This design was run with modified .lib files in place of the original ASAP7 PDK's. Gate delays, capacitances and power were changed (see the excerpt below), so these are not the results of the original ASAP7. The PDK's .lef, .gds and wire RC files are unchanged.

===== config.mk =====
export PLATFORM = asap7
export DESIGN_NAME = mac_dotprod_stream
export DESIGN_NICKNAME = d
export VERILOG_FILES = /design/src/rtl/mac_dotprod_pkg.sv /design/src/rtl/mac_dotprod_outfifo.sv /design/src/rtl/mac_dotprod_stream.sv
export SDC_FILE = /design/constraint.sdc
export NUM_CORES = 1
export LEC_CHECK = 0
export ABC_AREA = 1
export BC_NLDM_LIB_FILES = /design/modified/asap7sc7p5t_AO_RVT_FF_nldm_211120.lib /design/modified/asap7sc7p5t_INVBUF_RVT_FF_nldm_220122.lib /design/modified/asap7sc7p5t_OA_RVT_FF_nldm_211120.lib /design/modified/asap7sc7p5t_SIMPLE_RVT_FF_nldm_211120.lib /design/modified/asap7sc7p5t_SEQ_RVT_FF_nldm_220123.lib
export CELL_PAD_IN_SITES_DETAIL_PLACEMENT = 1
export CELL_PAD_IN_SITES_GLOBAL_PLACEMENT = 1
export CORE_ASPECT_RATIO = 1.2
export CORE_MARGIN = 1
export CORE_UTILIZATION = 40
export CORNER = BC
export CTS_BUF_LIST = BUFx4_ASAP7_75t_R BUFx8_ASAP7_75t_R BUFx16f_ASAP7_75t_R
export DETAILED_ROUTE_END_ITERATION = 10
export DONT_BUFFER_PORTS = 1
export PLACE_DENSITY_LB_ADDON = 0.1
export SYNTH_ARGS = -nofsm -noshare
export SYNTH_HDL_FRONTEND = slang
export SYNTH_HIERARCHICAL = 1
export SYNTH_MINIMUM_KEEP_SIZE = 0
export SYNTH_SLANG_ARGS = --single-unit

===== constraint.sdc =====
# times in ps, capacitances in fF
create_clock -name clock -period 840 [get_ports clock]
set_clock_uncertainty 10 [all_clocks]
set_input_delay 126 -clock clock [delete_from_list [all_inputs] [get_ports clock]]
set_output_delay 126 -clock clock [all_outputs]
set_load 10 [all_outputs]

===== src/rtl/mac_dotprod_pkg.sv =====
// Shared constants and helpers for the streaming dot-product MAC.
// Optional feature macro: MAC_DOTPROD_SATURATE_EN (saturating accumulate + ovf tag).
package mac_dotprod_pkg;

  localparam int PIPE_LAT  = 4;
  localparam int MAX_LANES = 16;
  localparam int MAX_WIDTH = 18;
  localparam int MAX_BUS_W = MAX_LANES * MAX_WIDTH;

  typedef logic [MAX_BUS_W-1:0] bus_t;

`ifdef MAC_DOTPROD_SATURATE_EN
  // Per-entry tag that rides alongside each result in the output FIFO.
  typedef struct packed {
    logic ovf;
  } mac_tag_t;
`endif

  // Ceiling log2; clog2(1) = 0.
  function automatic int clog2(input int n);
    int r;
    int v;
    r = 0;
    v = 1;
    while (v < n) begin
      v = v << 1;
      r++;
    end
    return r;
  endfunction

  // Width that holds the exact sum of LANES signed WIDTH x WIDTH products.
  function automatic int sum_w(input int lanes, input int width);
    return 2 * width + clog2(lanes);
  endfunction

  // Extract lane k (w bits wide) from a packed bus and sign-extend it.
  function automatic logic signed [MAX_WIDTH-1:0] lane_slice(input bus_t v, input int k,
                                                             input int w);
    bus_t                        sh;
    logic signed [MAX_WIDTH-1:0] r;
    sh = v >> (k * w);
    for (int i = 0; i < MAX_WIDTH; i++) r[i] = (i < w) ? sh[i] : sh[w-1];
    return r;
  endfunction

endpackage


===== src/rtl/mac_dotprod_outfifo.sv =====
// First-word-fall-through output FIFO with occupancy count.
// Storage is not reset; only pointers and count are.
module mac_dotprod_outfifo
  import mac_dotprod_pkg::*;
#(
  parameter  int DW    = 32,
  parameter  int DEPTH = 8,
  localparam int AW    = (clog2(DEPTH) < 1) ? 1 : clog2(DEPTH),
  localparam int CW    = clog2(DEPTH + 1)
) (
  input  logic          i_clk,
  input  logic          i_rst,
  input  logic          i_push,
  input  logic [DW-1:0] i_din,
  input  logic          i_pop,
  output logic [DW-1:0] o_dout,
  output logic          o_empty,
  output logic [CW-1:0] o_count
);

  logic [DW-1:0] r_mem [DEPTH];
  logic [AW-1:0] r_wptr, r_rptr;
  logic [CW-1:0] r_count;
  logic          w_push, w_pop;

  function automatic logic [AW-1:0] ptr_inc(input logic [AW-1:0] p);
    return (p == AW'(DEPTH - 1)) ? '0 : p + AW'(1);
  endfunction

  // A push into a full FIFO only lands when a pop frees the slot the same cycle.
  assign w_pop  = i_pop && (r_count != '0);
  assign w_push = i_push && ((r_count != CW'(DEPTH)) || w_pop);

  // Data storage write port.
  always_ff @(posedge i_clk) begin
    if (w_push) r_mem[r_wptr] <= i_din;
  end

  // Pointer and occupancy tracking; push+pop leaves count unchanged.
  always_ff @(posedge i_clk) begin
    if (i_rst) begin
      r_wptr  <= '0;
      r_rptr  <= '0;
      r_count <= '0;
    end else begin
      if (w_push) r_wptr <= ptr_inc(r_wptr);
      if (w_pop)  r_rptr <= ptr_inc(r_rptr);
      case ({w_push, w_pop})
        2'b10:   r_count <= r_count + CW'(1);
        2'b01:   r_count <= r_count - CW'(1);
        default: r_count <= r_count;
      endcase
    end
  end

  assign o_dout  = r_mem[r_rptr];
  assign o_empty = (r_count == '0);
  assign o_count = r_count;

endmodule


===== src/rtl/mac_dotprod_stream.sv =====
// Streaming signed dot-product MAC with group accumulation and a
// credit-checked FWFT output FIFO. Fixed 4-stage pipeline that never stalls;
// backpressure is absorbed entirely by refusing beats when no credit is left.
// Optional feature macro: MAC_DOTPROD_SATURATE_EN adds a saturating
// accumulate and an 'ovf' output that flags any clipped add in the group.
module mac_dotprod_stream
  import mac_dotprod_pkg::*;
#(
  parameter int LANES     = 4,
  parameter int WIDTH     = 8,
  parameter int ACC_W     = 32,
  parameter int OUT_DEPTH = 8
) (
  input  logic                    clock,
  input  logic                    resetn,
  input  logic                    ivalid,
  output logic                    oready,
  input  logic [LANES*WIDTH-1:0]  dataa,
  input  logic [LANES*WIDTH-1:0]  datab,
  input  logic                    i_first,
  input  logic                    i_last,
  input  logic                    iready,
  output logic                    ovalid,
  output logic signed [ACC_W-1:0] result
`ifdef MAC_DOTPROD_SATURATE_EN
  ,
  output logic                    ovf
`endif
);

  localparam int STAGES = PIPE_LAT;
  localparam int PROD_W = 2 * WIDTH;
  localparam int SUM_W  = sum_w(LANES, WIDTH);
  localparam int CNT_W  = clog2(OUT_DEPTH + 1);

  typedef struct packed {
`ifdef MAC_DOTPROD_SATURATE_EN
    mac_tag_t         tag;
`endif
    logic [ACC_W-1:0] res;
  } entry_t;

  localparam int ENT_W = $bits(entry_t);

  // ---------------- accept / credit ----------------
  logic              w_accept;
  logic [CNT_W-1:0]  w_fifo_cnt;
  logic [CNT_W-1:0]  r_inflight;
  logic [CNT_W:0]    w_used;
  logic              w_push;
  logic              w_empty;

  assign w_accept = ivalid && oready;
  assign w_used   = {1'b0, w_fifo_cnt} + {1'b0, r_inflight};
  // Credit counts both queued results and i_last beats still in the pipe,
  // so the FIFO can never be asked to take more than it holds.
  assign oready   = !resetn && (w_used < (CNT_W + 1)'(OUT_DEPTH));

  // Track accepted i_last beats until their result is pushed.
  always_ff @(posedge clock) begin
    if (resetn) begin
      r_inflight <= '0;
    end else begin
      case ({w_accept && i_last, w_push})
        2'b10:   r_inflight <= r_inflight + CNT_W'(1);
        2'b01:   r_inflight <= r_inflight - CNT_W'(1);
        default: r_inflight <= r_inflight;
      endcase
    end
  end

  // ---------------- pipeline control ----------------
  logic [STAGES:1] r_vld_pipe;
  logic [3:1]      r_first_pipe;
  logic [STAGES:1] r_last_pipe;

  // Valid and group flags advance one stage per cycle unconditionally.
  always_ff @(posedge clock) begin
    if (resetn) begin
      r_vld_pipe   <= '0;
      r_first_pipe <= '0;
      r_last_pipe  <= '0;
    end else begin
      r_vld_pipe   <= {r_vld_pipe[STAGES-1:1], w_accept};
      r_first_pipe <= {r_first_pipe[2:1], i_first};
      r_last_pipe  <= {r_last_pipe[STAGES-1:1], i_last};
    end
  end

  // ---------------- S1: operand capture ----------------
  logic [LANES*WIDTH-1:0] r_a, r_b;
  bus_t                   w_a_bus, w_b_bus;

  // Operands only load on an accepted beat.
  always_ff @(posedge clock) begin
    if (w_accept) begin
      r_a <= dataa;
      r_b <= datab;
    end
  end

  assign w_a_bus = bus_t'(r_a);
  assign w_b_bus = bus_t'(r_b);

  // ---------------- S2: lane products ----------------
  logic [LANES-1:0][PROD_W-1:0] w_prod;
  logic [LANES-1:0][PROD_W-1:0] r_prod;

  for (genvar k = 0; k < LANES; k++) begin : g_lane
    logic signed [PROD_W-1:0] w_ea, w_eb;
    assign w_ea      = PROD_W'(lane_slice(w_a_bus, k, WIDTH));
    assign w_eb      = PROD_W'(lane_slice(w_b_bus, k, WIDTH));
    assign w_prod[k] = w_ea * w_eb;
  end

  // Product register stage.
  always_ff @(posedge clock) begin
    r_prod <= w_prod;
  end

  // ---------------- S3: lane reduction ----------------
  logic signed [SUM_W-1:0] w_sum;
  logic signed [ACC_W-1:0] r_sum;

  // Exact signed sum of all lane products (SUM_W cannot overflow).
  always_comb begin
    w_sum = '0;
    for (int k = 0; k < LANES; k++) w_sum = w_sum + SUM_W'($signed(r_prod[k]));
  end

  // Sum register, sign-extended to accumulator width.
  always_ff @(posedge clock) begin
    r_sum <= ACC_W'(w_sum);
  end

  // ---------------- S4: accumulate ----------------
  logic signed [ACC_W-1:0] r_acc, w_acc_nxt;

`ifdef MAC_DOTPROD_SATURATE_EN
  localparam int EXT_W = ACC_W + 1;
  localparam logic signed [ACC_W-1:0] ACC_MAX = {1'b0, {(ACC_W-1){1'b1}}};
  localparam logic signed [ACC_W-1:0] ACC_MIN = {1'b1, {(ACC_W-1){1'b0}}};

  logic signed [EXT_W-1:0] w_add;
  logic                    w_clip;
  logic                    r_ovf, w_ovf_nxt;

  // Saturating add with a group-sticky clip flag; a first beat restarts both.
  always_comb begin
    w_add     = EXT_W'(r_acc) + EXT_W'(r_sum);
    w_clip    = w_add[ACC_W] ^ w_add[ACC_W-1];
    w_acc_nxt = w_add[ACC_W-1:0];
    w_ovf_nxt = r_ovf;
    if (r_first_pipe[3]) begin
      w_acc_nxt = r_sum;
      w_ovf_nxt = 1'b0;
    end else if (w_clip) begin
      w_acc_nxt = w_add[ACC_W] ? ACC_MIN : ACC_MAX;
      w_ovf_nxt = 1'b1;
    end
  end

  // Sticky overflow flag register.
  always_ff @(posedge clock) begin
    if (resetn)             r_ovf <= 1'b0;
    else if (r_vld_pipe[3]) r_ovf <= w_ovf_nxt;
  end
`else
  // Wrapping add; a first beat replaces the accumulator.
  always_comb begin
    w_acc_nxt = r_first_pipe[3] ? r_sum : r_acc + r_sum;
  end
`endif

  // Accumulator; reset to zero so a headless group starts from 0.
  always_ff @(posedge clock) begin
    if (resetn)             r_acc <= '0;
    else if (r_vld_pipe[3]) r_acc <= w_acc_nxt;
  end

  // ---------------- output FIFO ----------------
  entry_t w_push_ent, w_head;
  logic   w_pop;

  assign w_push = r_vld_pipe[STAGES] && r_last_pipe[STAGES];

  // Pack the finished group result (and tag) into a FIFO entry.
  always_comb begin
    w_push_ent     = '0;
    w_push_ent.res = r_acc;
`ifdef MAC_DOTPROD_SATURATE_EN
    w_push_ent.tag.ovf = r_ovf;
`endif
  end

  mac_dotprod_outfifo #(
    .DW    (ENT_W),
    .DEPTH (OUT_DEPTH)
  ) u_outfifo (
    .i_clk   (clock),
    .i_rst   (resetn),
    .i_push  (w_push),
    .i_din   (w_push_ent),
    .i_pop   (w_pop),
    .o_dout  (w_head),
    .o_empty (w_empty),
    .o_count (w_fifo_cnt)
  );

  // Outputs are masked during reset so stale FIFO contents never leak.
  assign ovalid = !resetn && !w_empty;
  assign w_pop  = ovalid && iready;
  assign result = ovalid ? $signed(w_head.res) : '0;
`ifdef MAC_DOTPROD_SATURATE_EN
  assign ovf    = ovalid ? w_head.tag.ovf : 1'b0;
`endif

endmodule


===== asap7_excerpts/config.mk =====
# From asap7/config.mk (excerpt)
# The design's config.mk overrides what is set with ?=.
export DONT_USE_CELLS          = *x1p*_ASAP7* *xp*_ASAP7*
export DONT_USE_CELLS          += SDF* ICG*
export IO_PLACER_H             ?= M4
export IO_PLACER_V             ?= M5
export PLACE_DENSITY ?= 0.60
export MIN_ROUTING_LAYER       ?= M2
export MIN_CLK_ROUTING_LAYER   ?= M4
export MAX_ROUTING_LAYER       ?= M7

===== asap7_excerpts/tech.lef =====
# From asap7/lef/asap7_tech_1x_201209.lef (excerpt)
LAYER M1
  TYPE ROUTING ;
  DIRECTION VERTICAL ;
  PITCH 0.036 ;
  WIDTH 0.018 ;
END M1
LAYER M2
  TYPE ROUTING ;
  DIRECTION HORIZONTAL ;
  WIDTH 0.018 ;
  PITCH 0.045 0.036 ;
END M2
LAYER M3
  TYPE ROUTING ;
  DIRECTION VERTICAL ;
  PITCH 0.036 ;
  WIDTH 0.018 ;
END M3
LAYER M4
  TYPE ROUTING ;
  DIRECTION HORIZONTAL ;
  PITCH 0.048 ;
  WIDTH 0.024 ;
END M4
LAYER M5
  TYPE ROUTING ;
  DIRECTION VERTICAL ;
  PITCH 0.048 ;
  WIDTH 0.024 ;
END M5
LAYER M6
  TYPE ROUTING ;
  DIRECTION HORIZONTAL ;
  PITCH 0.064 ;
  WIDTH 0.032 ;
END M6
LAYER M7
  TYPE ROUTING ;
  DIRECTION VERTICAL ;
  PITCH 0.064 ;
  WIDTH 0.032 ;
  TYPE ROUTING ;
  DIRECTION VERTICAL ;
END M7
# From asap7/lef/asap7sc7p5t_28_R_1x_220121a.lef (excerpt)
SITE asap7sc7p5t
  CLASS CORE ;
  SIZE 0.054 BY 0.270 ;
END asap7sc7p5t

===== asap7_excerpts/setRC.tcl =====
# From asap7/setRC.tcl (excerpt)
# Resistance in kohm and capacitance in fF, per um of wire. Final timing uses extracted values instead.
set_layer_rc -layer M2 -resistance 4.62311E-02 -capacitance 1.84542E-01
set_layer_rc -layer M3 -resistance 3.63251E-02 -capacitance 1.53955E-01
set_layer_rc -layer M4 -resistance 2.03083E-02 -capacitance 1.89434E-01
set_layer_rc -layer M5 -resistance 1.93005E-02 -capacitance 1.71593E-01
set_layer_rc -layer M6 -resistance 1.18619E-02 -capacitance 1.76146E-01
set_layer_rc -layer M7 -resistance 1.25311E-02 -capacitance 1.47030E-01
set_wire_rc -signal -resistance 3.23151E-02 -capacitance 1.73323E-01
set_wire_rc -clock -resistance 5.13971E-02 -capacitance 1.44549E-01

===== asap7_excerpts/modified/cells.lib =====
/* modified .lib (not the original values) */
/* Excerpt of the modified library that the flow read. It holds, for a selection of cell families,
   the type with the most total area after synthesis of run 1. Some cells of the worst setup path
   after layout of run 1 are included. Some of that path's arcs have their delay table, with only
   the index points near the path's slews and loads. Of an arc's conditions, only those that set its
   delay on the path are kept. The other tables are samples, cut to their first index points. Units
   and nominal conditions, the same in each file, are given once. Everything else is left out. */
/* /design/modified/asap7sc7p5t_AO_RVT_FF_nldm_211120.lib (modified) */
library (asap7sc7p5t_AO_RVT_FF_nldm_211120) {
  delay_model : table_lookup;
  capacitive_load_unit (1,ff);
  leakage_power_unit : "1pW";
  time_unit : "1ps";
  voltage_unit : "1V";
  nom_voltage : 0.77;
  lu_table_template (delay_template_7x7_x1) {
    variable_1 : input_net_transition;
    variable_2 : total_output_net_capacitance;
  }
  cell (AO21x1_ASAP7_75t_R) {
    area : 0.08748;
    leakage_power () {
      value : 50.0292;
    }
    pin (Y) {
      direction : output;
      function : "(A1 * A2) + (B)";
      timing () {
        related_pin : "A1";
        timing_sense : positive_unate;
        timing_type : combinational;
        cell_rise (delay_template_7x7_x1) {
          index_1 ("10, 20");
          index_2 ("1.44, 2.88, 5.76");
          values ( \
            "18.2375, 23.0291, 32.087", \
            "19.9984, 24.841, 33.9456" \
          );
        }
      }
    }
    pin (A1) {
      direction : input;
      capacitance : 0.700609;
    }
    pin (A2) {
      direction : input;
      capacitance : 0.716615;
    }
    pin (B) {
      direction : input;
      capacitance : 0.716943;
    }
  }
}
/* /design/modified/asap7sc7p5t_INVBUF_RVT_FF_nldm_220122.lib (modified) */
library (asap7sc7p5t_INVBUF_RVT_FF_nldm_211120) {
  lu_table_template (delay_template_7x7_x1) {
    variable_1 : input_net_transition;
    variable_2 : total_output_net_capacitance;
  }
  cell (BUFx2_ASAP7_75t_R) {
    area : 0.0729;
    leakage_power () {
      value : 80.8901;
    }
    pin (Y) {
      direction : output;
      function : "A";
      timing () {
        related_pin : "A";
        timing_sense : positive_unate;
        timing_type : combinational;
        cell_rise (delay_template_7x7_x1) {
          index_1 ("5, 10, 20");
          index_2 ("1.44, 2.88");
          values ( \
            "13.988, 16.5089", \
            "15.6688, 18.1833", \
            "18.6474, 21.1462" \
          );
        }
      }
    }
    pin (A) {
      direction : input;
      capacitance : 0.55396;
    }
  }
  cell (INVx1_ASAP7_75t_R) {
    area : 0.04374;
    leakage_power () {
      value : 29.0284;
    }
    pin (Y) {
      direction : output;
      function : "!A";
      timing () {
        related_pin : "A";
        timing_sense : negative_unate;
        timing_type : combinational;
        cell_fall (delay_template_7x7_x1) {
          index_1 ("20, 40, 80, 160");
          index_2 ("1.44, 2.88, 5.76, 11.52");
          values ( \
            "16.0531, 22.6871, 33.5737, 54.4079", \
            "20.5664, 29.537, 43.0548, 64.6329", \
            "26.1095, 37.9532, 56.2905, 83.7953", \
            "32.5557, 48.4474, 72.433, 109.713" \
          );
        }
      }
    }
    pin (A) {
      direction : input;
      capacitance : 0.635856;
    }
  }
}
/* /design/modified/asap7sc7p5t_OA_RVT_FF_nldm_211120.lib (modified) */
library (asap7sc7p5t_OA_RVT_FF_nldm_211120) {
  lu_table_template (delay_template_7x7_x1) {
    variable_1 : input_net_transition;
    variable_2 : total_output_net_capacitance;
  }
  cell (OAI21x1_ASAP7_75t_R) {
    area : 0.11664;
    leakage_power () {
      value : 71.4282;
    }
    pin (Y) {
      direction : output;
      function : "(!A1 * !A2) + (!B)";
      timing () {
        related_pin : "A1";
        timing_sense : negative_unate;
        timing_type : combinational;
        cell_rise (delay_template_7x7_x1) {
          index_1 ("5, 10");
          index_2 ("0.72, 1.44");
          values ( \
            "7.01417, 8.77684", \
            "8.39916, 10.1342" \
          );
        }
      }
    }
    pin (A1) {
      direction : input;
      capacitance : 1.2516;
    }
    pin (A2) {
      direction : input;
      capacitance : 1.08971;
    }
    pin (B) {
      direction : input;
      capacitance : 1.39268;
    }
  }
}
/* /design/modified/asap7sc7p5t_SIMPLE_RVT_FF_nldm_211120.lib (modified) */
library (asap7sc7p5t_SIMPLE_RVT_FF_nldm_250407) {
  lu_table_template (delay_template_7x7) {
    variable_1 : input_net_transition;
    variable_2 : total_output_net_capacitance;
  }
  power_lut_template (power_template_7x7) {
    variable_1 : input_transition_time;
    variable_2 : total_output_net_capacitance;
  }
  cell (AND2x2_ASAP7_75t_R) {
    area : 0.08748;
    cell_leakage_power : 104.184;
    leakage_power () {
      value : 104.184;
    }
    pin (Y) {
      direction : output;
      function : "(A * B)";
      timing () {
        related_pin : "A";
        timing_sense : positive_unate;
        timing_type : combinational;
        cell_fall (delay_template_7x7) {
          index_1 ("20, 40, 80");
          index_2 ("1.44, 2.88");
          values ( \
            "24.1752, 26.9292", \
            "30.5996, 33.4751", \
            "39.6988, 42.8143" \
          );
        }
      }
    }
    pin (A) {
      direction : input;
      capacitance : 0.469387;
    }
    pin (B) {
      direction : input;
      capacitance : 0.478919;
    }
  }
  cell (FAx1_ASAP7_75t_R) {
    area : 0.20412;
    cell_leakage_power : 90.1666;
    leakage_power () {
      value : 90.1666;
    }
    pin (CON) {
      direction : output;
      function : "(!A * !B) + (!A * !CI) + (!B * !CI)";
      timing () {
        related_pin : "CI";
        timing_sense : negative_unate;
        timing_type : combinational;
        when : "(!A * B)";
        cell_rise (delay_template_7x7) {
          index_1 ("10, 20, 40");
          index_2 ("0.72, 1.44");
          values ( \
            "23.5423, 29.7159", \
            "28.4114, 34.5573", \
            "36.3994, 43.8728" \
          );
        }
      }
    }
    pin (SN) {
      direction : output;
      function : "(A * B * !CI) + (A * !B * CI) + (!A * B * CI) + (!A * !B * !CI)";
    }
    pin (A) {
      direction : input;
      capacitance : 1.63462;
    }
    pin (B) {
      direction : input;
      capacitance : 1.79358;
    }
    pin (CI) {
      direction : input;
      capacitance : 1.32103;
    }
  }
  cell (NAND2x1_ASAP7_75t_R) {
    area : 0.08748;
    cell_leakage_power : 71.5623;
    leakage_power () {
      value : 71.5623;
    }
    pin (Y) {
      direction : output;
      function : "(!A) + (!B)";
      timing () {
        related_pin : "B";
        timing_sense : negative_unate;
        timing_type : combinational;
        cell_fall (delay_template_7x7) {
          index_1 ("10, 20");
          index_2 ("0.72, 1.44");
          values ( \
            "5.84172, 7.56404", \
            "7.07488, 9.36115" \
          );
        }
      }
      internal_power () {
        related_pin : "B";
        rise_power (power_template_7x7) {
          index_1 ("5, 10");
          index_2 ("0.72, 1.44");
          values ( \
            "0.204604, 0.223698", \
            "0.186611, 0.203177" \
          );
        }
      }
    }
    pin (A) {
      direction : input;
      capacitance : 0.938713;
    }
    pin (B) {
      direction : input;
      capacitance : 0.940078;
    }
  }
  cell (NOR2x1_ASAP7_75t_R) {
    area : 0.08748;
    cell_leakage_power : 35.3221;
    leakage_power () {
      value : 35.3221;
    }
    pin (Y) {
      direction : output;
      function : "(!A * !B)";
      timing () {
        related_pin : "B";
        timing_sense : negative_unate;
        timing_type : combinational;
        cell_fall (delay_template_7x7) {
          index_1 ("10, 20");
          index_2 ("1.44, 2.88");
          values ( \
            "8.07436, 11.1955", \
            "10.1696, 13.8932" \
          );
        }
      }
      internal_power () {
        related_pin : "B";
        rise_power (power_template_7x7) {
          index_1 ("5, 10, 20");
          index_2 ("0.72, 1.44, 2.88");
          values ( \
            "0.448738, 0.459109, 0.467449", \
            "0.437208, 0.445808, 0.457142", \
            "0.435171, 0.439534, 0.446762" \
          );
        }
      }
    }
    pin (A) {
      direction : input;
      capacitance : 0.806186;
    }
    pin (B) {
      direction : input;
      capacitance : 0.817101;
    }
  }
  cell (OR2x2_ASAP7_75t_R) {
    area : 0.08748;
    cell_leakage_power : 119.615;
    leakage_power () {
      value : 119.615;
    }
    pin (Y) {
      direction : output;
      function : "(A) + (B)";
      timing () {
        related_pin : "A";
        timing_sense : positive_unate;
        timing_type : combinational;
        cell_rise (delay_template_7x7) {
          index_1 ("5, 10");
          index_2 ("1.44, 2.88");
          values ( \
            "21.8541, 25.4577", \
            "24.2419, 27.8362" \
          );
        }
      }
    }
    pin (A) {
      direction : input;
      capacitance : 0.516707;
    }
    pin (B) {
      direction : input;
      capacitance : 0.514838;
    }
  }
  cell (XNOR2x2_ASAP7_75t_R) {
    area : 0.16038;
    pin (Y) {
      direction : output;
      function : "(A * B) + (!A * !B)";
      timing () {
        related_pin : "B";
        timing_sense : non_unate;
        timing_type : combinational;
        cell_rise (delay_template_7x7) {
          index_1 ("10, 20");
          index_2 ("1.44, 2.88, 5.76");
          values ( \
            "30.6647, 33.8599, 39.5942", \
            "34.379, 37.5723, 43.311" \
          );
        }
      }
    }
    pin (A) {
      direction : input;
      capacitance : 0.995661;
    }
    pin (B) {
      direction : input;
      capacitance : 0.933193;
    }
  }
  cell (XOR2x2_ASAP7_75t_R) {
    area : 0.16038;
    cell_leakage_power : 165.606;
    leakage_power () {
      value : 165.606;
    }
    pin (Y) {
      direction : output;
      function : "(A * !B) + (!A * B)";
    }
    pin (A) {
      direction : input;
      capacitance : 0.91616;
    }
    pin (B) {
      direction : input;
      capacitance : 0.995201;
    }
  }
}
/* /design/modified/asap7sc7p5t_SEQ_RVT_FF_nldm_220123.lib (modified) */
library (asap7sc7p5t_SEQ_RVT_FF_nldm_220123) {
  lu_table_template (delay_template_7x7) {
    variable_1 : input_net_transition;
    variable_2 : total_output_net_capacitance;
  }
  power_lut_template (passive_power_template_7x1) {
    variable_1 : input_transition_time;
  }
  cell (DFFHQNx1_ASAP7_75t_R) {
    area : 0.2916;
    leakage_power () {
      value : 174.81;
    }
    pin (QN) {
      direction : output;
      function : "IQN";
      timing () {
        related_pin : "CLK";
        timing_sense : non_unate;
        timing_type : rising_edge;
        cell_rise (delay_template_7x7) {
          index_1 ("10, 20, 40");
          index_2 ("2.88, 5.76");
          values ( \
            "61.2604, 73.9609", \
            "64.8723, 77.5464", \
            "70.0292, 82.7018" \
          );
        }
      }
    }
    pin (CLK) {
      direction : input;
      capacitance : 0.443708;
      internal_power () {
        when : "(!D * !QN)";
        fall_power (passive_power_template_7x1) {
          index_1 ("5, 10, 20");
          values ( \
            "0.401466, 0.398225, 0.395341" \
          );
        }
      }
    }
    pin (D) {
      direction : input;
      capacitance : 0.528147;
    }
    ff (IQN,IQNN) {
      clocked_on : "CLK";
      next_state : "!D";
    }
  }
}

# results with the modified .lib
Word level (Yosys, flattened, before mapping)
Memory sizes are Yosys's and may differ from the RTL's. A register that Yosys moved wholly into a read port is not among the register bits.
Index checks and enable logic that the tools add are counted.
{"block": "classes", "shifts": 0, "n_mux": 10, "n_reduce_logical": 15, "n_eq_ne": 7, "bitwise_logic": 0, "n_mul": 4, "addsub": 11, "div_mod_pow": 0, "order_cmp": 1}
{"cell": "$mul A8 B8 Y16", "count": 4}
{"cell": "$mux W32", "count": 2}
{"cell": "$add A32 B18 Y32", "count": 1}
{"cell": "$add A17 B16 Y18", "count": 1}
{"cell": "$add A18 B16 Y18", "count": 1}
{"cell": "$add A16 B16 Y17", "count": 1}
{"cell": "$pmux W4 S2", "count": 2}
{"cell": "$mux W3", "count": 4}
{"cell": "$add A4 B1 Y4 const B", "count": 2}
{"cell": "$logic_and A1 B1 Y1", "count": 8}
{"cell": "$sub A4 B1 Y4 const B", "count": 2}
{"cell": "$add A3 B1 Y3 const B", "count": 2}
{"cell": "$eq A3 B3 Y1 const B", "count": 2}
{"cell": "$add A4 B4 Y5", "count": 1}
{"cell": "$lt A5 B4 Y1 const B", "count": 1}
{"cell": "$eq A2 B1 Y1 const B", "count": 2}
{"cell": "$eq A2 B2 Y1 const B", "count": 2}
{"cell": "$logic_not A4 Y1", "count": 1}
{"cell": "$ne A4 B4 Y1 const B", "count": 1}
{"cell": "$reduce_bool A2 Y1", "count": 2}
{"cell": "$reduce_bool A4 Y1", "count": 1}
{"cell": "$logic_not A1 Y1", "count": 2}
{"cell": "$mux W1", "count": 2}
{"cell": "$logic_or A1 B1 Y1", "count": 1}
{"block": "word_totals", "regBits": 203, "latchBits": 0, "out_inout_bits": 34, "in_bits": 70, "mem_count": 1, "wordCells": 64, "romBits": 0, "ramBits": 256}
{"name": "u_outfifo.r_mem", "depth": 8, "width": 32, "rd": 1, "rd_ports_with_merged_regs": 1, "wr": 1, "line": "mac_dotprod_outfifo.sv:21", "text": "logic [DW-1:0] r_mem [DEPTH];"}

Depth between registers and ports, before layout
Gate-level depths: netlist of run 1.
{"block": "depth", "word_depth": 9, "mapped_depth": 23}

Modules after synthesis
The synthesis of run 1 kept the hierarchy.
{"module": "mac_dotprod_stream", "instances": 1, "cells_each": 2504, "area_per_inst_um2": 282.823, "seq_area_each_um2": 56.279}
{"module": "mac_dotprod_outfifo", "instances": 1, "cells_each": 1471, "area_per_inst_um2": 192.339, "seq_area_each_um2": 78.440}

Least setup slack after synthesis of run 1
OpenSTA, ideal clock, no wires.
{"block": "synth_path", "path_type": "flip-flop to flip-flop", "from": "reg r_b[7]", "to": "reg r_prod[13] (netlist name)", "setup_slack_ps": 177.7, "path_buffers": 0, "path_stages_with_launch": 18, "setup_ps": 21.3, "period_less_slack_ps": 662.3, "arrival_ps": 631.0, "cell_sequence": "DFFHQNx1 > INVx1 > AND2x2 > FAx1 > INVx1 > FAx1 > INVx1 > FAx1 > INVx1 > FAx1 > XOR2x2 > AND3x1 > NOR2x1 > INVx1 > AO21x1 > NAND2x1 > AO21x1 > XNOR2x2"}
{"element": "start: declaration", "line": "mac_dotprod_stream.sv:91", "text": "logic [LANES*WIDTH-1:0] r_a, r_b;"}
{"element": "start signal: assignment", "line": "mac_dotprod_stream.sv:98", "text": "r_b <= datab;"}
{"element": "end signal: assignment", "line": "mac_dotprod_stream.sv:118", "text": "r_prod <= w_prod;"}
{"element": "end: declaration", "line": "mac_dotprod_stream.sv:107", "text": "logic [LANES-1:0][PROD_W-1:0] r_prod;"}

The excerpt's cells in the synthesized netlist of run 1
{"cell": "DFFHQNx1", "count": 462, "area_um2": 134.719}
{"cell": "NOR2x1", "count": 584, "area_um2": 51.088}
{"cell": "NAND2x1", "count": 540, "area_um2": 47.239}
{"cell": "FAx1", "count": 216, "area_um2": 44.090}
{"cell": "OAI21x1", "count": 365, "area_um2": 42.574}
{"cell": "INVx1", "count": 684, "area_um2": 29.918}
{"cell": "XOR2x2", "count": 159, "area_um2": 25.500}
{"cell": "AO21x1", "count": 160, "area_um2": 13.997}
{"cell": "AND2x2", "count": 147, "area_um2": 12.860}
{"cell": "BUFx2", "count": 155, "area_um2": 11.300}
{"cell": "XNOR2x2", "count": 36, "area_um2": 5.774}
{"cell": "OR2x2", "count": 5, "area_um2": 0.437}
{"cell": "other types (29)", "count": 462, "area_um2": 55.666}
{"cell": "total", "count": 3975, "area_um2": 475.162}

Cell delays on the worst setup path of the routed design of run 1
Extracted parasitics: loads include the wires, and delays are computed at the effective capacitance, not at the whole load.
{"block": "layout_path_start", "path_type": "flip-flop to flip-flop", "launch_clock_arrival_ps": 83.2}
{"cell": "DFFHQNx1", "arc": "CLK to QN", "edges": "rise to rise", "wire_delay_in_ps": 0.0, "input_transition_ps": 15.0, "load_fF": 3.32, "cell_delay_ps": 64.9}
{"cell": "INVx1", "arc": "A to Y", "edges": "rise to fall", "wire_delay_in_ps": 0.3, "input_transition_ps": 40.0, "load_fF": 6.70, "cell_delay_ps": 46.0}
{"cell": "AND2x2", "arc": "A to Y", "edges": "fall to fall", "wire_delay_in_ps": 0.5, "input_transition_ps": 65.2, "load_fF": 1.48, "cell_delay_ps": 36.4}
{"cell": "FAx1", "arc": "CI to CON", "edges": "fall to rise", "wire_delay_in_ps": 0.1, "input_transition_ps": 11.6, "load_fF": 0.74, "cell_delay_ps": 24.5}
{"cell": "FAx1", "arc": "CON to SN", "edges": "rise to fall", "wire_delay_in_ps": 0.0, "input_transition_ps": 42.6, "load_fF": 0.73, "cell_delay_ps": 22.3}
{"cell": "INVx1", "arc": "A to Y", "edges": "fall to rise", "wire_delay_in_ps": 0.0, "input_transition_ps": 34.1, "load_fF": 1.82, "cell_delay_ps": 24.8}
{"cell": "FAx1", "arc": "B to CON", "edges": "rise to fall", "wire_delay_in_ps": 0.1, "input_transition_ps": 30.9, "load_fF": 0.77, "cell_delay_ps": 29.9}
{"cell": "FAx1", "arc": "CON to SN", "edges": "fall to rise", "wire_delay_in_ps": 0.0, "input_transition_ps": 35.4, "load_fF": 0.76, "cell_delay_ps": 25.2}
{"cell": "INVx1", "arc": "A to Y", "edges": "rise to fall", "wire_delay_in_ps": 0.0, "input_transition_ps": 45.5, "load_fF": 1.83, "cell_delay_ps": 23.8}
{"cell": "FAx1", "arc": "B to CON", "edges": "fall to rise", "wire_delay_in_ps": 0.1, "input_transition_ps": 30.6, "load_fF": 0.71, "cell_delay_ps": 34.7}
{"cell": "FAx1", "arc": "CON to SN", "edges": "rise to fall", "wire_delay_in_ps": 0.0, "input_transition_ps": 44.5, "load_fF": 0.68, "cell_delay_ps": 22.1}
{"cell": "INVx1", "arc": "A to Y", "edges": "fall to rise", "wire_delay_in_ps": 0.0, "input_transition_ps": 35.4, "load_fF": 1.85, "cell_delay_ps": 25.4}
{"cell": "FAx1", "arc": "B to SN", "edges": "rise to fall", "wire_delay_in_ps": 0.1, "input_transition_ps": 31.6, "load_fF": 3.43, "cell_delay_ps": 106.4}
{"cell": "XOR2x2", "arc": "B to Y", "edges": "fall to rise", "wire_delay_in_ps": 0.3, "input_transition_ps": 111.9, "load_fF": 1.58, "cell_delay_ps": 61.0}
{"cell": "AND3x1", "arc": "A to Y", "edges": "rise to rise", "wire_delay_in_ps": 0.1, "input_transition_ps": 15.6, "load_fF": 0.85, "cell_delay_ps": 23.4}
{"cell": "NOR2x1", "arc": "B to Y", "edges": "rise to fall", "wire_delay_in_ps": 0.0, "input_transition_ps": 12.3, "load_fF": 1.60, "cell_delay_ps": 8.9}
{"cell": "INVx1", "arc": "A to Y", "edges": "fall to rise", "wire_delay_in_ps": 0.1, "input_transition_ps": 11.6, "load_fF": 0.74, "cell_delay_ps": 11.1}
{"cell": "AO21x1", "arc": "A1 to Y", "edges": "rise to rise", "wire_delay_in_ps": 0.1, "input_transition_ps": 12.5, "load_fF": 1.89, "cell_delay_ps": 20.1}
{"cell": "NAND2x1", "arc": "B to Y", "edges": "rise to fall", "wire_delay_in_ps": 0.2, "input_transition_ps": 17.3, "load_fF": 0.74, "cell_delay_ps": 6.8}
{"cell": "AO21x1", "arc": "A1 to Y", "edges": "fall to fall", "wire_delay_in_ps": 0.1, "input_transition_ps": 8.3, "load_fF": 1.63, "cell_delay_ps": 21.1}
{"cell": "XNOR2x2", "arc": "B to Y", "edges": "fall to rise", "wire_delay_in_ps": 0.2, "input_transition_ps": 13.9, "load_fF": 0.63, "cell_delay_ps": 30.3}
{"block": "layout_path_end", "arrival_ps": 754.6, "required_ps": 903.2, "setup_slack_ps": 148.6}

# results with the modified .lib
==> impl_metrics.py, run 1 <==
metrics = {
    "logic_synthesis": {
        "synth_cells": 3975,
        "yosysTopAreaCellShare": 0.284,
        "synth_common_cells": "INVx1, NOR2x1, NAND2x1, DFFHQNx1, OAI21x1",
        "seq_area_frac_synth": 0.284,
        "synth_seq_cells": 462,
        "async_reset_ff_frac": 0,
        "syn-mean-instance-area_um2": 0.120,
        "synth_largest_area_cell": "DFFHQNx1",
        "yosysUniqueCellTypes": 41,
        "netlist_area_um2": 475,
        "yosysMostFrequentCell": "INVx1",
        "synth_fp_nets": 4261,
        "yosysWarnings": 33,
        "synth_top_flop_cell": "DFFHQNx1",
        "synth.area.top_cells": "DFFHQNx1, NOR2x1, NAND2x1, FAx1, OAI21x1",
    },
    "finish": {
        "syn_to_final_growth_pct": 1.02,
        "drive_gt1_frac": 0.178,
        "final_cells": 4171,
        "diodes": 0,
        "nets": 4089,
        "fillers": 7457,
    },
    "clock_network": {
        "cts_tree": "done",
        "cts.sinks": 462,
        "clk_latency_ps": 85,
        "htree_levels": 1,
        "cts_resized": 0,
        "numCtsBuffers": 26,
        "cts_setup_buffers": 0,
        "root_buffer": "BUFx8",
        "clk_pin_slew_ps": 15,
        "hold_buffers": 0,
        "cts_max_path_buffers": 3,
    },
    "floorplanning": {
        "io_pins": 104,
        "start_util": 0.403,
        "rows": 139,
        "die_width_um": 33.5,
        "coreArea_um2": 1180,
        "die_y_um": 39.8,
        "die_area_um2": 1330,
    },
    "sta": {
        "rsz0062_at_grt": "false",
        "finalSetupTns_ps": 0,
        "min_period_ps": 691,
        "setup-violations-final": 0,
        "timing.final.crit_share": 0.823,
        "final-hold-violation-count": 0,
        "relSlewSlack": 0.296,
        "fmax_mhz": 1450,
        "slew_viol_final": 0,
        "tightest_slew_ps": 225,
    },
    "setup_path": {
        "cp_slowest_stage_delay_ps": 106,
        "crit_chain": "INVx1 > AND2x2 > FAx1 > INVx1 > FAx1 > INVx1 > FAx1 > INVx1 > FAx1 > XOR2x2 > AND3x1 > NOR2x1 > INVx1 > AO21x1 > NAND2x1 > AO21x1 > XNOR2x2",
        "worstPathRequired_ps": 903,
        "worstSetupPathType": "reg2reg",
        "cp-end-kind": "flip-flop",
        "crit_top_cell": "INVx1",
        "start_kind": "flip-flop",
        "critPathArrivalTime_ps": 755,
        "crit_fanout": 7,
        "slowest_stage": "FAx1",
        "critical-path-top-delay-family": "adder cells",
        "cp_num_buf_inv": 5,
    },
    "route": {
        "ant_nets": 0,
        "post-route-drc-count": 0,
        "drt_iter0_drc": 447,
        "avgViaCountPerCell": 6.54,
        "drt_pass1_iterations": 4,
        "num_vias": 27300,
        "routed_wl_um": 8640,
        "wl_per_cell_um": 2.07,
    },
    "power_and_ir_drop": {
        "p_per_area_nw_per_um2": 8670,
        "ir_worst_vdd_v": 0.00453,
        "leakage_nw": 299,
    },
    "flow_run": {
        "drv_cap": 0,
    },
    "placed_design": {
        "place_congestion": 0.537,
        "placed_cells": 4122,
        "portBuffers": 0,
        "hpwlAfterDp_um": 6660,
    },
    "global_routing": {
        "grt_pass1_wl_um": 14100,
        "overflow": 0,
        "grt_pass1_vias": 27900,
        "grt_usage": 0.0800,
        "grt_max_degree": 122,
    },
    "run_status": {
        "status": "finished clean",
    },
    "hold_path": {
        "hold_class": "in2reg",
    },
}
-- cells in the final DEF, fill, tap and decap left out, types with 5 or more instances in the layout --
cell type / Yosys / layout
AND2x2: 147 / 147
AND3x1: 22 / 22
AO21x1: 160 / 160
AO32x1: 18 / 18
AOI21x1: 25 / 25
BUFx16f: 0 / 29
BUFx3: 21 / 18
BUFx8: 0 / 5
DFFHQNx1: 462 / 459
FAx1: 216 / 216
INVx1: 684 / 682
INVx2: 5 / 9
INVx3: 3 / 8
MAJx2: 9 / 9
NAND2x1: 540 / 540
NAND2x2: 6 / 6
NAND3x1: 6 / 6
NOR2x1: 584 / 583
NOR2x2: 26 / 27
NOR3x1: 40 / 40
OA211x2: 139 / 139
OA21x2: 64 / 64
OAI21x1: 365 / 365
OR2x2: 5 / 5
XNOR2x2: 36 / 36
XOR2x2: 159 / 159
-- where the power goes --
group / total (W) / internal, W / switching, W / leakage, nW
logic: 0.00290 / 0.00128 / 0.00161 / 214
clock network: 0.000545 / 0.000259 / 0.000287 / 10.0
registers: 0.000718 / 0.000611 / 0.000107 / 75.2
-- cell type report --
class | count | area (µm²) | area share
Inverter | 695 | 30.7 | 0.0641
Timing Repair Buffer | 22 | 2.33 | 0.00486
Sequential cell | 462 | 135 | 0.281
Tap cell | 348 | 10.1 | 0.0211
Multi-Input combinational cell | 2596 | 291 | 0.606
Clock inverter | 12 | 1.20 | 0.00249
Clock buffer | 36 | 10.2 | 0.0212
-- metrics by stage --
stage               setup slack [ps]  instance area [µm²]  hold slack, ps  power, W   util
finish                           149                  480            25.3   0.00416  0.407
global route                     102                  480            16.8   0.00441  0.407
CTS                              135                  480            17.2   0.00424  0.407
detailed placement               134                  468            30.5   0.00369  0.397
global placement                 140                  468            30.2   0.00367  0.397
floorplan                        178                  475            30.2   0.00341      -
-- cells by family after synthesis --
kind of cell,after synthesis,synth area share
adder cells (fa/ha/maj),225,0.0953
AND/OR/NAND/NOR,1382,0.266
flip-flops,462,0.284
AO/OA/AOI/OAI,791,0.184
buffers and inverters,917,0.105
XOR/XNOR,198,0.0669
-- final timing paths --
path                                  start                          to  slack [ps]  depth (start not counted)
setup / recovery           r_b[7]$_DFFE_PP_          r_prod[13]$_DFF_P_         149                         17
hold / removal                       resetn  r_inflight[3]$_SDFFE_PP0P_          25                          1
setup reg to reg           r_b[7]$_DFFE_PP_          r_prod[13]$_DFF_P_         149                         17
hold reg to reg   r_last_pipe[3]$_SDFF_PP0_   r_last_pipe[4]$_SDFF_PP0_          27                          1
-- metal layers --
metal  wire [µm]  up-vias  global-route usage
M1             -    11300                   -
M2          3530    15500               0.177
M3          4700      416               0.185
M4           276       79              0.0114
M5           129        0             0.00979
M6             0        0                   0
M7             0        -                   0
-- sequential cells by signal, indices dropped and copies added, names as in the netlist, 18 cells and up, named ones only --
register / count
r_acc: 32
u_outfifo/r_mem: 256
r_prod: 64
r_b: 32
r_sum: 18
r_a: 32
-- worst register-to-register path: stages (launching register included) --
cell      delay (ps)
DFFHQNx1          65
INVx1             46
AND2x2            37
FAx1              47
INVx1             25
FAx1              55
INVx1             24
FAx1              57
INVx1             25
FAx1             107
XOR2x2            61
AND3x1            24
NOR2x1             9
INVx1             11
AO21x1            20
NAND2x1            7
AO21x1            21
XNOR2x2           30
Note: power is estimated with default switching activity, not from simulation.
==> run 2: changes to the inputs <==
==> constraint.sdc (replaced) <==
# times in ps, capacitances in fF
create_clock -name clock -period 560 [get_ports clock]
set_clock_uncertainty 10 [all_clocks]
set_input_delay 84 -clock clock [delete_from_list [all_inputs] [get_ports clock]]
set_output_delay 84 -clock clock [all_outputs]
set_load 10 [all_outputs]
# results with the modified .lib
==> run 2 against run 1 <==
Total power up 68%; non-clock buffer count increased by 532; global-route usage grew 0.46 points; final cell count up 13%; routed wire length up 5.6%; largest cell class unchanged; critical path depth is 2 lower; the flow now finishes with violations (setup timing).
==> impl_metrics.py, run 2 (same netlist as run 1, synthesis figures left out) <==
metrics = {
    "setup_path": {
        "cp-end-kind": "flip-flop",
        "critPathArrivalTime_ps": 668,
        "start_kind": "flip-flop",
        "worstRegToRegCells": 15,
        "crit_top_cell": "FAx1",
        "crit_fanout": 5,
        "cp_num_buf_inv": 4,
        "worstSetupPathType": "reg2reg",
        "r2r_slack_ps": -48,
        "worstPathRequired_ps": 620,
        "critical-path-top-delay-family": "adder cells",
        "crit_chain": "BUFx3 > AND2x4 > FAx1 > INVx1 > FAx1 > INVx1 > FAx1 > INVx1 > FAx1 > XNOR2x2 > OR2x2 > AOI22x1 > NAND2x1 > AO22x2 > XNOR2x2",
        "slowest_stage": "FAx1",
        "cp_slowest_stage_delay_ps": 79,
        "reg2reg_to": "r_prod[29]$_DFF_P_",
        "timing.rr.start": "r_a[10]$_DFFE_PP_",
    },
    "sta": {
        "rsz0062_at_grt": "true",
        "finalSetupTns_ps": -688,
        "timing.final.crit_share": 1.09,
        "holdWs_ps": 11.1,
        "final-hold-violation-count": 0,
        "min_period_ps": 608,
        "slew_viol_final": 0,
        "setup_ws_ps": -47.8,
        "fmax_mhz": 1650,
        "setup-violations-final": 25,
        "tightest_slew_ps": 194,
        "relSlewSlack": 0.394,
    },
    "floorplanning": {
        "die_width_um": 33.5,
        "coreArea_um2": 1180,
        "rows": 139,
        "io_pins": 104,
        "die_y_um": 39.8,
        "die_area_um2": 1330,
        "start_util": 0.403,
    },
    "finish": {
        "design_area_um2": 527,
        "regMostFlops": "u_outfifo/r_mem",
        "nets": 4621,
        "final_cell_mix": "INVx1, NOR2x1, NAND2x1",
        "fillers": 7888,
        "final_cells": 4703,
        "syn_to_final_growth_pct": 10.9,
        "layout_commonest_cell": "INVx1",
        "top_regs": "u_outfifo/r_mem (256), r_prod (64)",
        "largest_register_ffs": 256,
        "drive_gt1_frac": 0.287,
        "diodes": 0,
    },
    "clock_network": {
        "root_buffer": "BUFx8",
        "cts_tree": "done",
        "numCtsBuffers": 26,
        "clk_latency_ps": 84,
        "clk_pin_slew_ps": 15,
        "cts_max_path_buffers": 3,
        "cts.sinks": 462,
        "htree_levels": 1,
    },
    "route": {
        "drt_iter0_drc": 464,
        "wl_per_cell_um": 1.94,
        "drt_pass1_iterations": 3,
        "wl_m4_um": 287,
        "routed_wl_um": 9120,
        "num_vias": 29600,
        "wl_m3_um": 5170,
        "post-route-drc-count": 0,
        "avgViaCountPerCell": 6.30,
        "ant_nets": 0,
        "wl_m2_um": 3540,
    },
    "global_routing": {
        "grt_max_degree": 65,
        "grt_usage": 0.0846,
        "overflow": 0,
        "grt_pass1_wl_um": 14800,
        "grt_pass1_vias": 30100,
    },
    "power_and_ir_drop": {
        "ir_worst_vdd_v": 0.00764,
        "p_per_area_nw_per_um2": 13300,
        "leakage_nw": 337,
    },
    "placed_design": {
        "place_congestion": 0.541,
        "placed_cells": 4455,
        "portBuffers": 0,
        "place_area_um2": 499,
        "hpwlAfterDp_um": 7100,
    },
    "hold_path": {
        "hold_depth": 3,
        "hold_start": "i_first",
        "hold_class": "in2reg",
        "min_to": "r_first_pipe[1]$_SDFF_PP0_",
    },
    "run_status": {
        "violations": "setup timing",
        "status": "finished with violations",
    },
    "flow_run": {
        "drv_cap": 0,
    },
}
## run 2: cell count changes in the layout (fill, tap and decap cells not counted), sizes merged
| cell | previous run | this run |
|---|---|---|
| BUF | 58 | 587 |
| CKINVDC | 1 | 2 |
| INV | 706 | 708 |
## run 2: worst reg2reg max path, delay by kind of cell (launching register included)
family                     cells  stage delay, ps
buffers and inverters          4             100
and+or+nand+nor                3              55
xor gates and xnor gates       2              76
adders and majority gates      4             238
DFF                            1              72
AOI/OAI and AO/OA              2              40
## run 2: worst max-delay path by stage
stage	startpoint	cells past startpoint	endpoint	slack [ps]
2_1_floorplan	r_b[7]$_DFFE_PP_	17	r_prod[13]$_DFF_P_	-66
3_3_place_gp	r_b[3]$_DFFE_PP_	16	r_prod[13]$_DFF_P_	-67
3_5_place_dp	r_b[3]$_DFFE_PP_	16	r_prod[13]$_DFF_P_	-78
4_1_cts	r_b[11]$_DFFE_PP_	20	r_prod[29]$_DFF_P_	-56
5_1_grt	r_a[10]$_DFFE_PP_	15	r_prod[29]$_DFF_P_	-80
6_report	r_a[10]$_DFFE_PP_	15	r_prod[29]$_DFF_P_	-48
## run 2: layout make-up
| type | instances | area, µm² | share of cell area |
|---|---|---|---|
| Clock buffer | 33 | 9.71 | 0.0184 |
| Clock inverter | 15 | 1.63 | 0.00310 |
| Inverter | 695 | 31.0 | 0.0589 |
| Multi-Input combinational cell | 2596 | 292 | 0.554 |
| Sequential cell | 462 | 135 | 0.256 |
| Tap cell | 348 | 10.1 | 0.0193 |
| Timing Repair Buffer | 554 | 47.7 | 0.0906 |
## run 2: stage by stage
step | utilization | setup slack [ps] | power [W]
finish | 0.447 | -47.8 | 0.00698
global route | 0.447 | -79.9 | 0.00739
CTS | 0.445 | -56.2 | 0.00705
detailed placement | 0.423 | -77.8 | 0.00606
global placement | 0.423 | -66.7 | 0.00604
floorplan | - | -66.3 | 0.00512
## run 2: power breakdown
| group | total [W] | internal (W) | switching, W |
|---|---|---|---|
| Combinational | 0.00514 | 0.00248 | 0.00266 |
| Sequential | 0.00103 | 0.000917 | 0.000110 |
| Clock | 0.000815 | 0.000376 | 0.000439 |
## run 2: repair_timing
| action | 4_1_cts | 5_1_grt |
|---|---|---|
| setup buffers | 46 | 23 |
| hold endpoints to repair | 88 | 0 |
| hold buffers | 134 | 0 |
| pin swaps | 97 | 63 |
| resized for setup | 23 | 12 |
| endpoints found under the setup margin | 30 | 36 |
## run 2: routing by layer
metal	GRT usage	share of wire	vias to the layer above
M1	-	-	12400
M2	0.180	0.39	16700
M3	0.204	0.57	453
M4	0.0112	0.031	99
M5	0.00914	0.014	0
M6	0	0	0
M7	0	0	-
==> run 3: changes to the inputs <==
--- a/config.mk
+++ b/config.mk
@@ -17,6 +17,7 @@
 export DETAILED_ROUTE_END_ITERATION = 10
 export DONT_BUFFER_PORTS = 1
 export PLACE_DENSITY_LB_ADDON = 0.1
+export SETUP_SLACK_MARGIN = 15.0
 export SYNTH_ARGS = -nofsm -noshare
 export SYNTH_HDL_FRONTEND = slang
 export SYNTH_HIERARCHICAL = 1
# results with the modified .lib
==> run 3 against run 2 <==
The flow still finishes with violations (setup timing); first-iteration DRC count shrank 12%; final cell count grew 0.28%; sequential power is essentially flat; sequential share of layout area shrank 0.16 points; critical path type unchanged; routed wire length grew 0.73%; setup slack lost 0.41 ps; non-clock buffer count grew 13; critical path depth grew 6; total power is essentially flat.
==> impl_metrics.py, run 3 (same netlist as run 1, synthesis figures left out) <==
metrics = {
    "run_status": {
        "status": "finished with violations",
        "violations": "setup timing",
    },
    "placed_design": {
        "hpwlAfterDp_um": 7100,
        "place_area_um2": 499,
        "portBuffers": 0,
        "place_congestion": 0.555,
    },
    "route": {
        "avgViaCountPerCell": 6.27,
        "ant_nets": 0,
        "post-route-drc-count": 0,
        "num_vias": 29600,
        "drt_iter0_drc": 410,
        "routed_wl_um": 9190,
        "wl_per_cell_um": 1.95,
        "drt_pass1_iterations": 4,
    },
    "clock_network": {
        "root_buffer": "BUFx8",
        "cts_max_path_buffers": 3,
        "cts.sinks": 462,
        "numCtsBuffers": 26,
        "htree_levels": 1,
        "cts_tree": "done",
        "clk_latency_ps": 84,
        "clk_pin_slew_ps": 15,
    },
    "global_routing": {
        "grt_pass1_vias": 30400,
        "grt_max_degree": 89,
        "overflow": 0,
        "grt_usage": 0.0852,
        "grt_pass1_wl_um": 14900,
    },
    "floorplanning": {
        "die_area_um2": 1330,
        "start_util": 0.403,
        "coreArea_um2": 1180,
        "die_y_um": 39.8,
        "io_pins": 104,
        "die_width_um": 33.5,
        "rows": 139,
    },
    "sta": {
        "setup-violations-final": 26,
        "rsz0062_at_grt": "true",
        "holdWs_ps": 12.0,
        "setup_ws_ps": -48.3,
        "timing.final.crit_share": 1.09,
        "fmax_mhz": 1640,
        "slew_viol_final": 0,
        "min_period_ps": 608,
        "final-hold-violation-count": 0,
        "tightest_slew_ps": 235,
        "relSlewSlack": 0.265,
    },
    "finish": {
        "regMostFlops": "u_outfifo/r_mem",
        "largest_register_ffs": 256,
        "top_regs": "u_outfifo/r_mem (256), r_prod (64)",
        "multi_input_area_um2": 292,
        "diodes": 0,
        "nets": 4634,
        "final_cell_mix": "INVx1, NOR2x1, NAND2x1",
        "fillers": 7909,
        "layout_commonest_cell": "INVx1",
        "syn_to_final_growth_pct": 11.6,
        "drive_gt1_frac": 0.292,
        "ff_latch_area_um2": 135,
        "design_area_um2": 530,
    },
    "setup_path": {
        "worstPathRequired_ps": 621,
        "start_kind": "flip-flop",
        "slowest_stage": "DFFHQNx1",
        "cp_slowest_stage_delay_ps": 59,
        "worstRegToRegCells": 21,
        "critPathArrivalTime_ps": 669,
        "crit_fanout": 4,
        "crit_chain": "BUFx6f > BUFx6f > NOR2x2 > FAx1 > INVx1 > FAx1 > INVx1 > XOR2x2 > FAx1 > INVx1 > FAx1 > INVx1 > FAx1 > INVx1 > AO21x1 > AOI21x1 > OR2x2 > AOI22x1 > NAND2x1 > AO22x2 > XNOR2x2",
        "worstSetupPathType": "reg2reg",
        "cp-end-kind": "flip-flop",
    },
    "hold_path": {
        "hold_depth": 3,
        "hold_class": "in2reg",
    },
    "power_and_ir_drop": {
        "p_per_area_nw_per_um2": 13200,
        "leakage_nw": 340,
        "ir_worst_vdd_v": 0.00719,
    },
    "flow_run": {
        "drv_cap": 0,
    },
}
run 3: changes by cell type in the layout (fill, tap and decap cells not counted), sizes merged:
cell / change
BUF: +13
CKINVDC: +3
INV: -3
run 3: report_power, final:
part           internal [W]  switching (W)
clock              0.000358       0.000441
sequential         0.000917       0.000107
combinational       0.00249        0.00267
total               0.00377        0.00322
run 3: worst paths after layout:
path,from,endpoint,slack [ps]
min,resetn,u_outfifo/r_wptr[2]$_SDFFE_PP0P_,12
max reg2reg,r_b[10]$_DFFE_PP_,r_prod[29]$_DFF_P_,-48
max,r_b[10]$_DFFE_PP_,r_prod[29]$_DFF_P_,-48
min reg2reg,r_last_pipe[3]$_SDFF_PP0_,r_last_pipe[4]$_SDFF_PP0_,28
run 3: area by class of cell:
| type | instances | share of cell area |
|---|---|---|
| multi-input cells | 2596 | 0.552 |
| flip-flops and latches | 462 | 0.254 |
| repair buffers | 567 | 0.0943 |
| inverters | 695 | 0.0586 |
| well taps | 348 | 0.0191 |
| clock buffers | 33 | 0.0174 |
| clock inverters | 15 | 0.00465 |
run 3: stage by stage:
step / TNS [ps] / instances / utilization / worst slack, ps / total power, W
floorplan: -616 / 3975 / - / -66.3 / 0.00512
global placement: -1293 / 4452 / 0.423 / -70.4 / 0.00603
detailed placement: -1428 / 4452 / 0.423 / -73.6 / 0.00606
CTS: -1014 / 4695 / 0.447 / -61.5 / 0.00704
global route: -1798 / 4716 / 0.450 / -81.4 / 0.00739
finish: -769 / 4716 / 0.450 / -48.3 / 0.00699
run 3: critical path, delay by kind of cell (launching register included):
kind            cells  cell delay [ps]
compound gates      4               71
simple gates        3               42
fa+ha+maj           5              192
buf+inv             7              150
xor+xnor            2               71
flops               1               59
run 3: timing repair:
action | CTS | global route
endpoints found under the hold margin | 87 | 0
cloned | 0 | 0
setup endpoints to repair | 34 | 41
pin swaps | 102 | 74
setup buffers | 62 | 29
hold buffers | 134 | 0
gates resized for setup | 31 | 26
run 3: layer usage:
metal / track usage / vias to the layer above / wire [µm]
M7: 0 / - / 0
M6: 0 / 0 / 0
M5: 0.00937 / 0 / 125
M4: 0.0100 / 95 / 264
M3: 0.213 / 426 / 5380
M2: 0.173 / 16600 / 3420
M1: - / 12400 / -
